**src/rtl/phase_marker_emitter.sv**
```systemverilog
// phase_marker_emitter
//   Merges a stream of phase commands into a pass-through instruction stream.
//   Each accepted command becomes a marker word (an ADDI-style encoding that
//   carries the phase id and START/END flag in its immediate). Commands have
//   priority over pass-through words. A SIM_EXIT command ends the run.
//
// Ports
//   clock, reset          : sole clock, synchronous active-high reset
//   cmd_valid/cmd_ready   : phase command handshake
//   cmd_phase, cmd_end    : phase id (0..7) and START(0)/END(1)
//   in_valid/in_ready     : pass-through instruction input handshake
//   in_inst               : pass-through instruction word
//   out_valid/out_ready   : merged output handshake
//   out_inst              : merged output word
//   out_is_marker         : current output word is a marker
//   open_mask             : bit p set while phase p is open
//   err                   : sticky protocol error (double START / stray END)
//   done                  : SIM_EXIT marker consumed downstream
//   marker_count          : markers consumed downstream, saturating
module phase_marker_emitter #(
  parameter int CMD_DEPTH = 4
) (
  input  logic        clock,
  input  logic        reset,
  input  logic        cmd_valid,
  output logic        cmd_ready,
  input  logic [2:0]  cmd_phase,
  input  logic        cmd_end,
  input  logic        in_valid,
  output logic        in_ready,
  input  logic [31:0] in_inst,
  output logic        out_valid,
  input  logic        out_ready,
  output logic [31:0] out_inst,
  output logic        out_is_marker,
  output logic [6:0]  open_mask,
  output logic        err,
  output logic        done,
  output logic [15:0] marker_count
);

  localparam int AW = $clog2(CMD_DEPTH);
  localparam logic [AW:0] PTR_ONE = {{AW{1'b0}}, 1'b1};

  typedef enum logic [1:0] {
    ST_RUN     = 2'd0,
    ST_EXITING = 2'd1,
    ST_DONE    = 2'd2
  } state_t;

  // Marker word: imm = 2*phase + end for phases 0-6, 14 for SIM_EXIT.
  function automatic logic [31:0] f_encode(input logic [2:0] p, input logic e);
    logic [11:0] imm;
    if (p == 3'd7) begin
      imm = 12'd14;
    end else begin
      imm = {8'd0, p, e};
    end
    return {imm, 5'd0, 3'b010, 5'd0, 7'h13};
  endfunction

  state_t       r_state;
  logic [3:0]   r_fifo [CMD_DEPTH];
  logic [AW:0]  r_wr_ptr;
  logic [AW:0]  r_rd_ptr;
  logic         r_out_valid;
  logic [31:0]  r_out_inst;
  logic         r_out_is_marker;
  logic [6:0]   r_open_mask;
  logic         r_err;
  logic [15:0]  r_marker_count;

  logic         w_run;
  logic         w_fifo_empty;
  logic         w_fifo_full;
  logic         w_slot_free;
  logic         w_cmd_fire;
  logic         w_in_fire;
  logic         w_out_fire;
  logic         w_load_fifo;
  logic         w_load_bypass;
  logic         w_load_marker;
  logic         w_push;
  logic [3:0]   w_head;
  logic [2:0]   w_mk_phase;
  logic         w_mk_end;

  // Handshake, FIFO status and load-source selection.
  always_comb begin
    w_run        = (r_state == ST_RUN);
    w_fifo_empty = (r_wr_ptr == r_rd_ptr);
    w_fifo_full  = (r_wr_ptr[AW] != r_rd_ptr[AW]) &&
                   (r_wr_ptr[AW-1:0] == r_rd_ptr[AW-1:0]);
    w_slot_free  = !r_out_valid || out_ready;
    cmd_ready    = w_run && !w_fifo_full;
    // An offered command wins the slot over a pass-through word.
    in_ready     = w_run && w_fifo_empty && w_slot_free && !cmd_valid;
    w_cmd_fire   = cmd_valid && cmd_ready;
    w_in_fire    = in_valid && in_ready;
    w_out_fire   = r_out_valid && out_ready;
    w_load_fifo  = w_run && w_slot_free && !w_fifo_empty;
    // With an empty FIFO the command skips the queue for 1-cycle latency.
    w_load_bypass = w_run && w_slot_free && w_fifo_empty && w_cmd_fire;
    w_load_marker = w_load_fifo || w_load_bypass;
    w_push       = w_cmd_fire && !w_load_bypass;
    w_head       = r_fifo[r_rd_ptr[AW-1:0]];
    if (w_load_fifo) begin
      w_mk_phase = w_head[3:1];
      w_mk_end   = w_head[0];
    end else begin
      w_mk_phase = cmd_phase;
      w_mk_end   = cmd_end;
    end
  end

  // Command FIFO storage; contents are don't-care while unused.
  always_ff @(posedge clock) begin
    if (w_push) begin
      r_fifo[r_wr_ptr[AW-1:0]] <= {cmd_phase, cmd_end};
    end
  end

  // Control FSM, FIFO pointers, output slot and status registers.
  always_ff @(posedge clock) begin
    if (reset) begin
      r_state         <= ST_RUN;
      r_wr_ptr        <= '0;
      r_rd_ptr        <= '0;
      r_out_valid     <= 1'b0;
      r_out_inst      <= 32'd0;
      r_out_is_marker <= 1'b0;
      r_open_mask     <= 7'd0;
      r_err           <= 1'b0;
      r_marker_count  <= 16'd0;
    end else begin
      if (w_push) begin
        r_wr_ptr <= r_wr_ptr + PTR_ONE;
      end
      // Once exiting, anything left in the queue is discarded.
      if (!w_run) begin
        r_rd_ptr <= r_wr_ptr;
      end else if (w_load_fifo) begin
        r_rd_ptr <= r_rd_ptr + PTR_ONE;
      end
      if (w_out_fire && r_out_is_marker && (r_marker_count != 16'hFFFF)) begin
        r_marker_count <= r_marker_count + 16'd1;
      end
      case (r_state)
        ST_RUN: begin
          if (w_load_marker) begin
            r_out_valid     <= 1'b1;
            r_out_inst      <= f_encode(w_mk_phase, w_mk_end);
            r_out_is_marker <= 1'b1;
            if (w_mk_phase == 3'd7) begin
              r_state <= ST_EXITING;
            end else begin
              if (w_mk_end != r_open_mask[w_mk_phase]) begin
                r_err <= 1'b1;
              end
              r_open_mask[w_mk_phase] <= !w_mk_end;
            end
          end else if (w_in_fire) begin
            r_out_valid     <= 1'b1;
            r_out_inst      <= in_inst;
            r_out_is_marker <= 1'b0;
          end else if (w_out_fire) begin
            r_out_valid <= 1'b0;
          end
        end
        ST_EXITING: begin
          if (w_out_fire) begin
            r_out_valid <= 1'b0;
            r_state     <= ST_DONE;
          end
        end
        ST_DONE: begin
          r_out_valid <= 1'b0;
        end
        default: begin
          r_state <= ST_RUN;
        end
      endcase
    end
  end

  assign out_valid     = r_out_valid;
  assign out_inst      = r_out_inst;
  assign out_is_marker = r_out_is_marker;
  assign open_mask     = r_open_mask;
  assign err           = r_err;
  assign done          = (r_state == ST_DONE);
  assign marker_count  = r_marker_count;

endmodule

```
**config.mk**
```make
export PLATFORM = asap7
export DESIGN_NAME = phase_marker_emitter
export DESIGN_NICKNAME = d
export VERILOG_FILES = /design/src/rtl/phase_marker_emitter.sv
export SDC_FILE = /design/constraint.sdc
export NUM_CORES = 1
export LEC_CHECK = 0
export ABC_AREA = 1
export BUFFER_PORTS_ARGS = -buffer_cell BUFx2_ASAP7_75t_R
export CELL_PAD_IN_SITES_DETAIL_PLACEMENT = 1
export CELL_PAD_IN_SITES_GLOBAL_PLACEMENT = 1
export CORE_MARGIN = 2
export CORE_UTILIZATION = 46
export CORNER = TC
export CTS_CLUSTER_DIAMETER = 30
export CTS_CLUSTER_SIZE = 14
export DETAILED_ROUTE_END_ITERATION = 8
export HOLD_SLACK_MARGIN = 3.0
export PLACE_DENSITY = 0.95
export SYNTH_ARGS = -nofsm -noshare
export SYNTH_HDL_FRONTEND = slang
export SYNTH_SLANG_ARGS = --single-unit
```
**constraint.sdc**
```tcl
# times in ps, capacitances in fF
create_clock -name clock -period 540 [get_ports clock]
set_input_delay 0 -clock clock [delete_from_list [all_inputs] [get_ports clock]]
set_output_delay 0 -clock clock [all_outputs]
set_load 1 [all_outputs]
```
==> results of run 1 <==
[repair_timing]
action                                 in CTS  in global routing
setup buffers                               0                  0
hold buffers                               86                  1
endpoints found under the hold margin      63                  1
[final cells by class]
class	instances	area, um2	area share
multi-input combinational	317	30.5	0.395
tap	82	2.39	0.0310
timing repair buffer	191	14.0	0.181
clock buffer	15	1.66	0.0215
inverter	91	4.14	0.0537
sequential	84	24.5	0.317
[path summary, 6_finish.rpt]
kind                                                    start                             to
worst max register to register       r_wr_ptr[1]$_SDFFE_PP0P_       out_inst[1]$_SDFFE_PP0P_
worst min register to register  marker_count[15]$_SDFFE_PP0P_  marker_count[15]$_SDFFE_PP0P_
worst max-delay path                 r_wr_ptr[1]$_SDFFE_PP0P_       out_inst[1]$_SDFFE_PP0P_
worst min-delay path                              in_inst[13]      out_inst[13]$_SDFFE_PP0P_
[logic make-up (layout without fill, tap and decap cells)]
logic type | after synthesis | after routing | synth area share
compound gates | 133 | 133 | 0.220
xor+xnor | 4 | 4 | 0.0108
buf+inv | 111 | 297 | 0.0935
flops | 84 | 84 | 0.404
simple gates | 180 | 180 | 0.272
[state kept, by name (all words and copies together), names as in the netlist, named ones only]
signal,flops
open_mask,7
r_wr_ptr,3
out_inst,32
r_rd_ptr,3
err,1
r_state,2
out_is_marker,1
r_fifo,16
out_valid,1
marker_count,16
[cells in the mapped netlist, drive strengths merged]
| cell type | number | area (um2) |
|---|---|---|
| OR2 | 1 | 0.0875 |
| AOI22 | 2 | 0.292 |
| OA21 | 12 | 1.22 |
| BUF | 20 | 1.53 |
| OA22 | 1 | 0.146 |
| NAND2 | 33 | 3.30 |
| OR3 | 6 | 0.525 |
| DFFHQN | 84 | 24.5 |
| NAND3 | 2 | 0.321 |
| AND4 | 3 | 0.306 |
| AOI211 | 1 | 0.175 |
| OR4 | 1 | 0.102 |
| OA211 | 6 | 0.700 |
| NOR3 | 1 | 0.160 |
| AND2 | 40 | 3.50 |
| OAI22 | 1 | 0.146 |
| OAI21 | 16 | 1.87 |
| AND3 | 46 | 4.02 |
| AOI21 | 20 | 2.33 |
| INV | 91 | 4.14 |
| NOR2 | 47 | 4.17 |
| AO21 | 74 | 6.47 |
| XOR2 | 4 | 0.656 |
[power by group through the flow]
| stage | logic, mW | clock network, mW | registers (mW) |
|---|---|---|---|
| CTS | 0.552 | 0.114 | 0.302 |
| global placement | 0.512 | 0 | 0.310 |
| global route | 0.598 | 0.121 | 0.308 |
| finish | 0.577 | 0.116 | 0.305 |
| detailed placement | 0.522 | 0 | 0.311 |
| floorplan | 0.457 | 0 | 0.304 |
[stage by stage]
| stage | area [um2] | setup slack [ps] |
|---|---|---|
| final | 77.2 | 114 |
| after global routing | 77.2 | 105 |
| after CTS | 77.1 | 134 |
| after detailed placement | 69.2 | 142 |
| after global placement | 69.2 | 149 |
| after floorplan | 60.7 | 196 |
[worst reg2reg max path: cells and delay by family, from the launching register on]
family | cells | stage delay [ps]
AO/OA/AOI/OAI | 2 | 47
XOR/XNOR | 1 | 39
buffers and inverters | 3 | 133
flip-flops | 1 | 76
AND/OR/NAND/NOR | 4 | 119
[layer usage]
metal  routed length (um)  track usage  vias to the layer above
M1                      -            -                     1997
M2                    560        0.158                     2865
M3                   1100        0.229                      333
M4                    196       0.0473                       96
M5                    122       0.0376                        0
M6                      0            0                        0
M7                      0            0                        -
[cell usage in the layout, fill, tap and decap left out, types with 4 or more instances in the layout]
cell | synthesis | routed
BUFx2 | 15 | 189
NOR2x1 | 46 | 46
BUFx4f | 0 | 4
OA21x2 | 12 | 12
OR3x1 | 6 | 6
INVx1 | 83 | 83
DFFHQNx1 | 84 | 84
AND3x1 | 46 | 46
OAI21x1 | 16 | 16
NAND2x2 | 7 | 7
NAND2x1 | 26 | 26
OA211x2 | 6 | 6
AND2x2 | 40 | 40
BUFx4 | 0 | 9
INVx2 | 6 | 6
AOI21x1 | 20 | 20
AO21x1 | 74 | 74
==> flow_summary_export.csv, run 1 <==
group,metric,value,unit
outcome,status,"finished, final reports clean",
die,die_y,15.5,um
critical_path,reg2reg_slack,114,ps
clock_network,cts_htree_levels,3,
critical_path,start_kind,"flop",
critical_path,critPathSlowestCell,"DFFHQNx1",
critical_path,crit_arrival,482,ps
clock_network,clock-root-buffer,"BUFx4",
hold_path,min_path_cells,5,
pwr,ir_drop,0.00326,V
place,portBuffers,101,
sta,finalSetupViolCount,0,
place,dp_cells,678,
place,gp_congestion,0.569,
clock_network,numCtsBuffers,9,
die,io_pins,102,
die,core-area,126,um2
clock_network,cts_tree,"built",
critical_path,path_class,"reg -> reg",
critical_path,crit_buf_inv,3,
sta,rsz0062_at_grt,"false",
hold_path,hold_class,"in -> reg",
synthesis,yosys_warnings,1,
synthesis,syn_area,60.7,um2
critical_path,crit_cells,10,
synthesis,syn_inst,512,
clock_network,clkTransAtPathRegs,28,ps
cells_and_area,fin_nets,735,
clock_network,clock-sinks,84,
drt,drcViolationCount,0,
pwr,cellPowerDensity,12900,mW/mm2
critical_path,rr_worst_depth,10,
drt,first_pass_iters,3,
critical_path,required,596,ps
synthesis,ys_seq_elements,84,
global_routing,grt_max_degree,30,
global_routing,grt_pass1_wl,2.94,mm
drt,vias,5291,
sta,post-route-period-util,0.790,
pwr,switching_power,451,uW
clock_network,clock_latency,67,ps
drt,wl,1.98,mm
die,rows,41,
die,die_w,15.5,um
cells_and_area,finish.utilization,0.612,
die,dieArea,240,um2
pwr,p_clk_frac,0.116,
global_routing,grt_remaining_overflow,0,
pwr,p_total,999,uW
pwr,p_leak,70.3,nW
critical_path,path_common_cell,"AO21x1",
sta,tns,0,ps
pwr,power_frac_seq,0.306,
synthesis,ys_types,30,
critical_path,crit_family,"buffers and inverters",
sta,worst_pin_slew,222,ps
place,dp_hpwl,1.17,mm
synthesis,syn-num-nets,553,
die,start_util,0.481,
global_routing,track_usage,0.0975,
critical_path,cp_max_fo,17,
cells_and_area,stdcell_count,780,
pwr,swShare,0.451,
clock_network,clk_path_buf_depth,2,
flow_run,drv_cap,0,
critical_path,max_stage_delay,76,ps
pwr,power.share.combinational,0.578,
cells_and_area,n_antenna_cell,0,
cells_and_area,fill_cells,1011,
drt,drt_iter0_drc,142,
sta,finalCriticalPeriod,426,ps
synthesis,yosysSeqAreaShare,0.404,
sta,max_freq,2350,MHz
drt,ant_nets,0,
cells_and_area,drive_above_1_share,0.408,
drt,post_drt_wl_per_cell,2.53,um
sta,finalMaxSlewViolations,0,
clock_network,cts_resized,0,
pwr,power.internal,548,uW
sta,clock_skew,5.15,ps
critical_path,crit_chain,"XOR2x1, NOR3x1, AND3x1, NAND2x2, INVx1, BUFx3, AO21x1, AO21x1, BUFx2, AND2x2",
sta,hold_viol_final,0,
cells_and_area,area_growth,27.2,%
critical_path,crit_path_end_kind,"flop",
sta,holdWs,7.12,ps
sta,relSlewSlack,0.307,
global_routing,grt_pass1_vias,5270,
drt,via_per_inst,6.78,
synthesis,syn_area_per_cell,0.118,um2
No activity file was read; power rests on OpenSTA's default activity.
==> run 2, diff against run 1 <==
--- a/config.mk
+++ b/config.mk
@@ -5,18 +5,18 @@
 export SDC_FILE = /design/constraint.sdc
 export NUM_CORES = 1
 export LEC_CHECK = 0
-export ABC_AREA = 1
+export ABC_AREA = 0
 export BUFFER_PORTS_ARGS = -buffer_cell BUFx2_ASAP7_75t_R
 export CELL_PAD_IN_SITES_DETAIL_PLACEMENT = 1
 export CELL_PAD_IN_SITES_GLOBAL_PLACEMENT = 1
 export CORE_MARGIN = 2
-export CORE_UTILIZATION = 46
+export CORE_UTILIZATION = 39
 export CORNER = TC
 export CTS_CLUSTER_DIAMETER = 30
 export CTS_CLUSTER_SIZE = 14
 export DETAILED_ROUTE_END_ITERATION = 8
 export HOLD_SLACK_MARGIN = 3.0
-export PLACE_DENSITY = 0.95
+export PLACE_DENSITY = 0.89
 export SYNTH_ARGS = -nofsm -noshare
 export SYNTH_HDL_FRONTEND = slang
 export SYNTH_SLANG_ARGS = --single-unit
==> constraint.sdc (replaced) <==
# times in ps, capacitances in fF
create_clock -name clock -period 390 [get_ports clock]
set_input_delay 0 -clock clock [delete_from_list [all_inputs] [get_ports clock]]
set_output_delay 0 -clock clock [all_outputs]
set_load 1 [all_outputs]
==> flow_summary_export.csv, run 2 <==
group,metric,value,unit
cells_and_area,drive_above_1_share,0.513,
cells_and_area,area_growth,32.0,%
critical_path,required,450,ps
clock_network,clkTransAtPathRegs,24,ps
cells_and_area,layout_commonest_cell,"BUFx2",
hold_path,hold_class,"in -> reg",
die,core-area,150,um2
drt,ant_nets,0,
die,io_pins,102,
global_routing,grt_max_degree,65,
global_routing,track_usage,0.0776,
clock_network,ctsHoldBuffers,110,
pwr,ir_drop,0.00428,V
critical_path,reg2reg_slack,8,ps
synthesis,ys_types,30,
die,rows,45,
drt,wl,1.75,mm
drt,via_per_inst,6.43,
cells_and_area,largest_reg_flops,32,
critical_path,crit_path_end_kind,"flop",
hold_path,min_path_cells,4,
synthesis,ys_seq_elements,84,
sta,worst_pin_slew,212,ps
sta,relSlewSlack,0.336,
hold_path,hold_end,"out_inst[20]$_SDFFE_PP0P_",
pwr,p_leak,72.8,nW
synthesis,syn_inst,475,
drt,drcViolationCount,0,
drt,first_pass_iters,4,
die,dieArea,268,um2
critical_path,path_class,"reg -> reg",
critical_path,rr_worst_depth,8,
drt,post_drt_wl_per_cell,2.25,um
critical_path,crit_arrival,442,ps
clock_network,cts_setup_buffers,0,
hold_path,holdCritStartpoint,"in_valid",
sta,hold_viol_final,0,
cells_and_area,fin_nets,723,
synthesis,syn-num-nets,516,
sta,finalCriticalPeriod,382,ps
cells_and_area,final_cell_mix,"BUFx2, DFFHQNx1, INVx1",
sta,finalSetupViolCount,0,
sta,post-route-period-util,0.980,
global_routing,use_m2,0.157,
outcome,status,"finished, final reports clean",
synthesis,synthArstFlopShare,0,
synthesis,yosysSeqAreaShare,0.410,
synthesis,synth_top_cell_by_area,"DFFHQNx1",
sta,holdWs,6.58,ps
global_routing,use_m4,0.0268,
clock_network,cts_tree,"built",
flow_run,drv_cap,0,
synthesis,yosys_warnings,1,
place,portBuffers,101,
sta,finalMaxSlewViolations,0,
synthesis,synth_ff_type,"DFFHQNx1",
critical_path,start_kind,"flop",
synthesis,synth_top_cells_by_area,"DFFHQNx1, NAND2x1, OA211x2",
place,dp_hpwl,1.12,mm
sta,tns,0,ps
synthesis,syn_area,59.7,um2
synthesis,synth_most_common_cell,"DFFHQNx1",
sta,max_freq,2620,MHz
synthesis,syn_area_per_cell,0.126,um2
die,die_w,16.4,um
synthesis,synth_top_area_frac,0.410,
global_routing,grt_pass1_wl,2.63,mm
pwr,p_total,1.35,mW
critical_path,r2r_start,"r_state[1]$_SDFFE_PP0P_",
critical_path,rr_endpoint,"err$_SDFFE_PP0P_",
global_routing,grt_pass1_vias,4889,
critical_path,cp_max_fo,8,
clock_network,clock-root-buffer,"BUFx4",
die,die_y,16.4,um
drt,drt_iter0_drc,163,
cells_and_area,fill_cells,1102,
synthesis,ys_top_cells_by_count,"DFFHQNx1, INVx1, NAND2x1, OA211x2, OA21x2",
clock_network,numCtsBuffers,9,
clock_network,clk_path_buf_depth,2,
clock_network,clock_latency,66,ps
clock_network,clock-sinks,84,
pwr,cellPowerDensity,17100,mW/mm2
sta,clock_skew,4.24,ps
sta,rsz0062_at_grt,"false",
global_routing,grtUsagem3,0.169,
die,start_util,0.399,
global_routing,grt.busiest_layer,"M3",
drt,vias,4991,
global_routing,grt_remaining_overflow,0,
clock_network,cts_htree_levels,3,
place,gp_congestion,0.580,
cells_and_area,n_antenna_cell,0,
clock_network,cts_resized,0,
[run 2: cell count changes after synthesis, moves of 17 or more]
cell	change
AND2x2	-31
NOR2x1	-31
AO21x1	-62
AOI21x1	-17
NAND2x1	+37
OA21x2	+22
OA211x2	+34
AND3x1	-26
[run 2: cells by family (layout without fill, tap and decap cells)]
group | Yosys count | after routing | synth area share
AO/OA/AOI/OAI | 116 | 116 | 0.230
XOR/XNOR | 11 | 11 | 0.0295
buffers and inverters | 108 | 319 | 0.0952
flip-flops | 84 | 84 | 0.410
AND/OR/NAND/NOR | 156 | 156 | 0.235
[run 2: power by group]
group	total [mW]	switching, mW	internal (mW)
logic	0.713	0.355	0.357
registers	0.440	0.0536	0.386
clock network	0.198	0.0872	0.111
total	1.35	0.496	0.855
[run 2: how the worst max path moves through the flow]
stage	startpoint	endpoint
after floorplan	r_state[1]$_SDFFE_PP0P_	err$_SDFFE_PP0P_
after global routing	r_state[1]$_SDFFE_PP0P_	err$_SDFFE_PP0P_
final	r_state[1]$_SDFFE_PP0P_	err$_SDFFE_PP0P_
after CTS	r_state[1]$_SDFFE_PP0P_	err$_SDFFE_PP0P_
after global placement	r_state[1]$_SDFFE_PP0P_	err$_SDFFE_PP0P_
after detailed placement	r_state[1]$_SDFFE_PP0P_	err$_SDFFE_PP0P_
[run 2: stage by stage]
step                      utilization  instances  instance area [um2]  setup WS (ps)
after floorplan                     -        475                 59.7           16.6
after global placement          0.457        649                 68.4           23.1
after detailed placement        0.457        649                 68.4           16.8
after CTS                       0.526        774                 78.7           10.5
after global routing            0.527        776                 78.8          0.802
final                           0.527        776                 78.8           7.92
[run 2: cell type report]
cell class                      count  area, um2  area share
Tap cell                           90       2.62      0.0333
Clock buffer                       14       2.19      0.0277
Sequential cell                    84       24.5       0.311
Multi-Input combinational cell    283       29.6       0.375
Clock inverter                      1     0.0729    0.000925
Inverter                           83       3.63      0.0460
Timing Repair Buffer              221       16.3       0.207
[run 2: critical path, cell delays in order (launching register included)]
cell and delay [ps]:
DFFHQNx1 58, OA211x2 53, OA31x2 47, BUFx3 30, OA221x2 27, AO21x1 34, AO32x1 44, OR5x1 47
OA211x2 36
[run 2: per-layer routing]
| metal | vias to the layer above | wire [um] | share of wire |
|---|---|---|---|
| M2 | 2684 | 650 | 0.37 |
| M1 | 1984 | - | - |
| M3 | 266 | 880 | 0.50 |
| M4 | 55 | 152 | 0.087 |
| M6 | 0 | 0 | 0 |
| M5 | 2 | 64 | 0.037 |
| M7 | - | 0 | 0 |
==> run 3, diff against run 2 <==
--- a/config.mk
+++ b/config.mk
@@ -17,6 +17,7 @@
 export DETAILED_ROUTE_END_ITERATION = 8
 export HOLD_SLACK_MARGIN = 3.0
 export PLACE_DENSITY = 0.89
+export RECOVER_POWER = 50
 export SYNTH_ARGS = -nofsm -noshare
 export SYNTH_HDL_FRONTEND = slang
 export SYNTH_SLANG_ARGS = --single-unit
==> flow_summary_export.csv, run 3 (synthesis gave the netlist of run 2 again) <==
group,metric,value,unit
outcome,status,"finished, final reports clean",
sta,hold_viol_final,0,
global_routing,grt_pass1_vias,4889,
drt,ant_nets,0,
cells_and_area,fill_cells,1100,
die,die_y,16.4,um
drt,drcViolationCount,0,
clock_network,clock-sinks,84,
global_routing,grt_remaining_overflow,0,
clock_network,clock-root-buffer,"BUFx4",
place,gp_congestion,0.580,
global_routing,grt_max_degree,65,
global_routing,track_usage,0.0776,
die,die_w,16.4,um
critical_path,reg2reg_slack,8,ps
place,portBuffers,101,
pwr,power.share.combinational,0.527,
hold_path,hold_end,"out_inst[20]$_SDFFE_PP0P_",
critical_path,crit_arrival,442,ps
die,dieArea,268,um2
clock_network,cts_resized,0,
clock_network,cts_htree_levels,3,
flow_run,drv_cap,0,
sta,post-route-period-util,0.980,
sta,finalMaxSlewViolations,0,
hold_path,hold_class,"in -> reg",
die,io_pins,102,
critical_path,path_class,"reg -> reg",
clock_network,clkTransAtPathRegs,24,ps
clock_network,cts_tree,"built",
cells_and_area,fin_nets,723,
sta,finalSetupViolCount,0,
pwr,power_frac_seq,0.326,
clock_network,clk_path_buf_depth,2,
die,core-area,150,um2
pwr,p_total,1.35,mW
critical_path,crit_path_end_kind,"flop",
drt,first_pass_iters,4,
critical_path,required,450,ps
place,dp_hpwl,1.12,mm
critical_path,start_kind,"flop",
sta,rsz0062_at_grt,"false",
cells_and_area,area_growth,32.0,%
sta,worst_pin_slew,212,ps
pwr,power.internal,855,uW
drt,wl,1.75,mm
cells_and_area,drive_above_1_share,0.513,
pwr,swShare,0.367,
critical_path,crit_start,"r_state[1]$_SDFFE_PP0P_",
drt,post_drt_wl_per_cell,2.25,um
critical_path,rr_endpoint,"err$_SDFFE_PP0P_",
pwr,cellPowerDensity,17100,mW/mm2
die,rows,45,
sta,tns,0,ps
cells_and_area,largest_reg_flops,32,
sta,max_freq,2620,MHz
drt,drt_iter0_drc,163,
critical_path,cp_max_fo,8,
hold_path,holdCritStartpoint,"in_valid",
pwr,ir_drop,0.00428,V
die,start_util,0.399,
pwr,p_leak,72.8,nW
sta,finalCriticalPeriod,382,ps
critical_path,rr_worst_depth,8,
clock_network,numCtsBuffers,9,
pwr,switching_power,496,uW
sta,clock_skew,4.24,ps
cells_and_area,n_antenna_cell,0,
cells_and_area,final_cell_mix,"BUFx2, DFFHQNx1, INVx1",
sta,relSlewSlack,0.336,
drt,vias,4994,
hold_path,min_path_cells,4,
pwr,p_clk_frac,0.147,
critical_path,r2r_start,"r_state[1]$_SDFFE_PP0P_",
cells_and_area,layout_commonest_cell,"BUFx2",
clock_network,clock_latency,66,ps
drt,via_per_inst,6.44,
global_routing,grt_pass1_wl,2.63,mm
## run 3: what timing repair did
action                    4_1_cts  5_1_grt
setup buffers                   0        0
hold buffers                  110        2
hold endpoints to repair       65        4
## run 3: worst max-delay path, cell delays in order (launching register included)
cell and delay [ps]:
DFFHQNx1 58, OA211x2 53, OA31x2 47, BUFx3 30, OA221x2 27, AO21x1 34
AO32x1 44, OR5x1 47, OA211x2 36
## run 3: per-layer routing
| metal | track usage | wire, um | share of wire | vias to the layer above |
|---|---|---|---|---|
| M7 | 0 | 0 | 0 | - |
| M6 | 0 | 0 | 0 | 0 |
| M5 | 0.0199 | 64 | 0.037 | 2 |
| M4 | 0.0268 | 152 | 0.087 | 55 |
| M3 | 0.169 | 880 | 0.50 | 268 |
| M2 | 0.157 | 650 | 0.37 | 2685 |
| M1 | - | - | - | 1984 |
## run 3: cell type report
| type | instances | area [um2] | share of cell area |
|---|---|---|---|
| repair buffers | 221 | 16.3 | 0.206 |
| flip-flops and latches | 84 | 24.5 | 0.311 |
| inverters | 83 | 3.63 | 0.0461 |
| clock inverters | 1 | 0.0729 | 0.000925 |
| clock buffers | 14 | 2.19 | 0.0277 |
| well taps | 90 | 2.62 | 0.0333 |
| multi-input cells | 283 | 29.6 | 0.375 |
## run 3: power by group through the flow
| stage | Sequential [mW] | Clock (mW) | Combinational, mW |
|---|---|---|---|
| 2_1_floorplan | 0.445 | 0 | 0.566 |
| 3_3_place_gp | 0.449 | 0 | 0.654 |
| 3_5_place_dp | 0.452 | 0 | 0.665 |
| 4_1_cts | 0.439 | 0.202 | 0.706 |
| 5_1_grt | 0.445 | 0.208 | 0.748 |
| 6_report | 0.440 | 0.198 | 0.712 |
## run 3: worst max path at each step
stage	endpoint	slack, ps	cells after the start
4_1_cts	err$_SDFFE_PP0P_	11	8
5_1_grt	err$_SDFFE_PP0P_	0.8	8
6_report	err$_SDFFE_PP0P_	8	8
3_3_place_gp	err$_SDFFE_PP0P_	23	8
3_5_place_dp	err$_SDFFE_PP0P_	17	8
2_1_floorplan	err$_SDFFE_PP0P_	17	10
## run 3: through the flow
step | cells | hold WS (ps) | cell area, um2 | setup WS (ps) | utilization
finish | 776 | 6.57 | 78.8 | 7.97 | 0.527
global route | 776 | 4.98 | 78.8 | 0.802 | 0.527
CTS | 774 | 3.44 | 78.7 | 10.5 | 0.526
detailed placement | 649 | 36.0 | 68.4 | 16.8 | 0.457
global placement | 649 | 36.0 | 68.4 | 23.1 | 0.457
floorplan | 475 | 10.4 | 59.7 | 16.6 | -
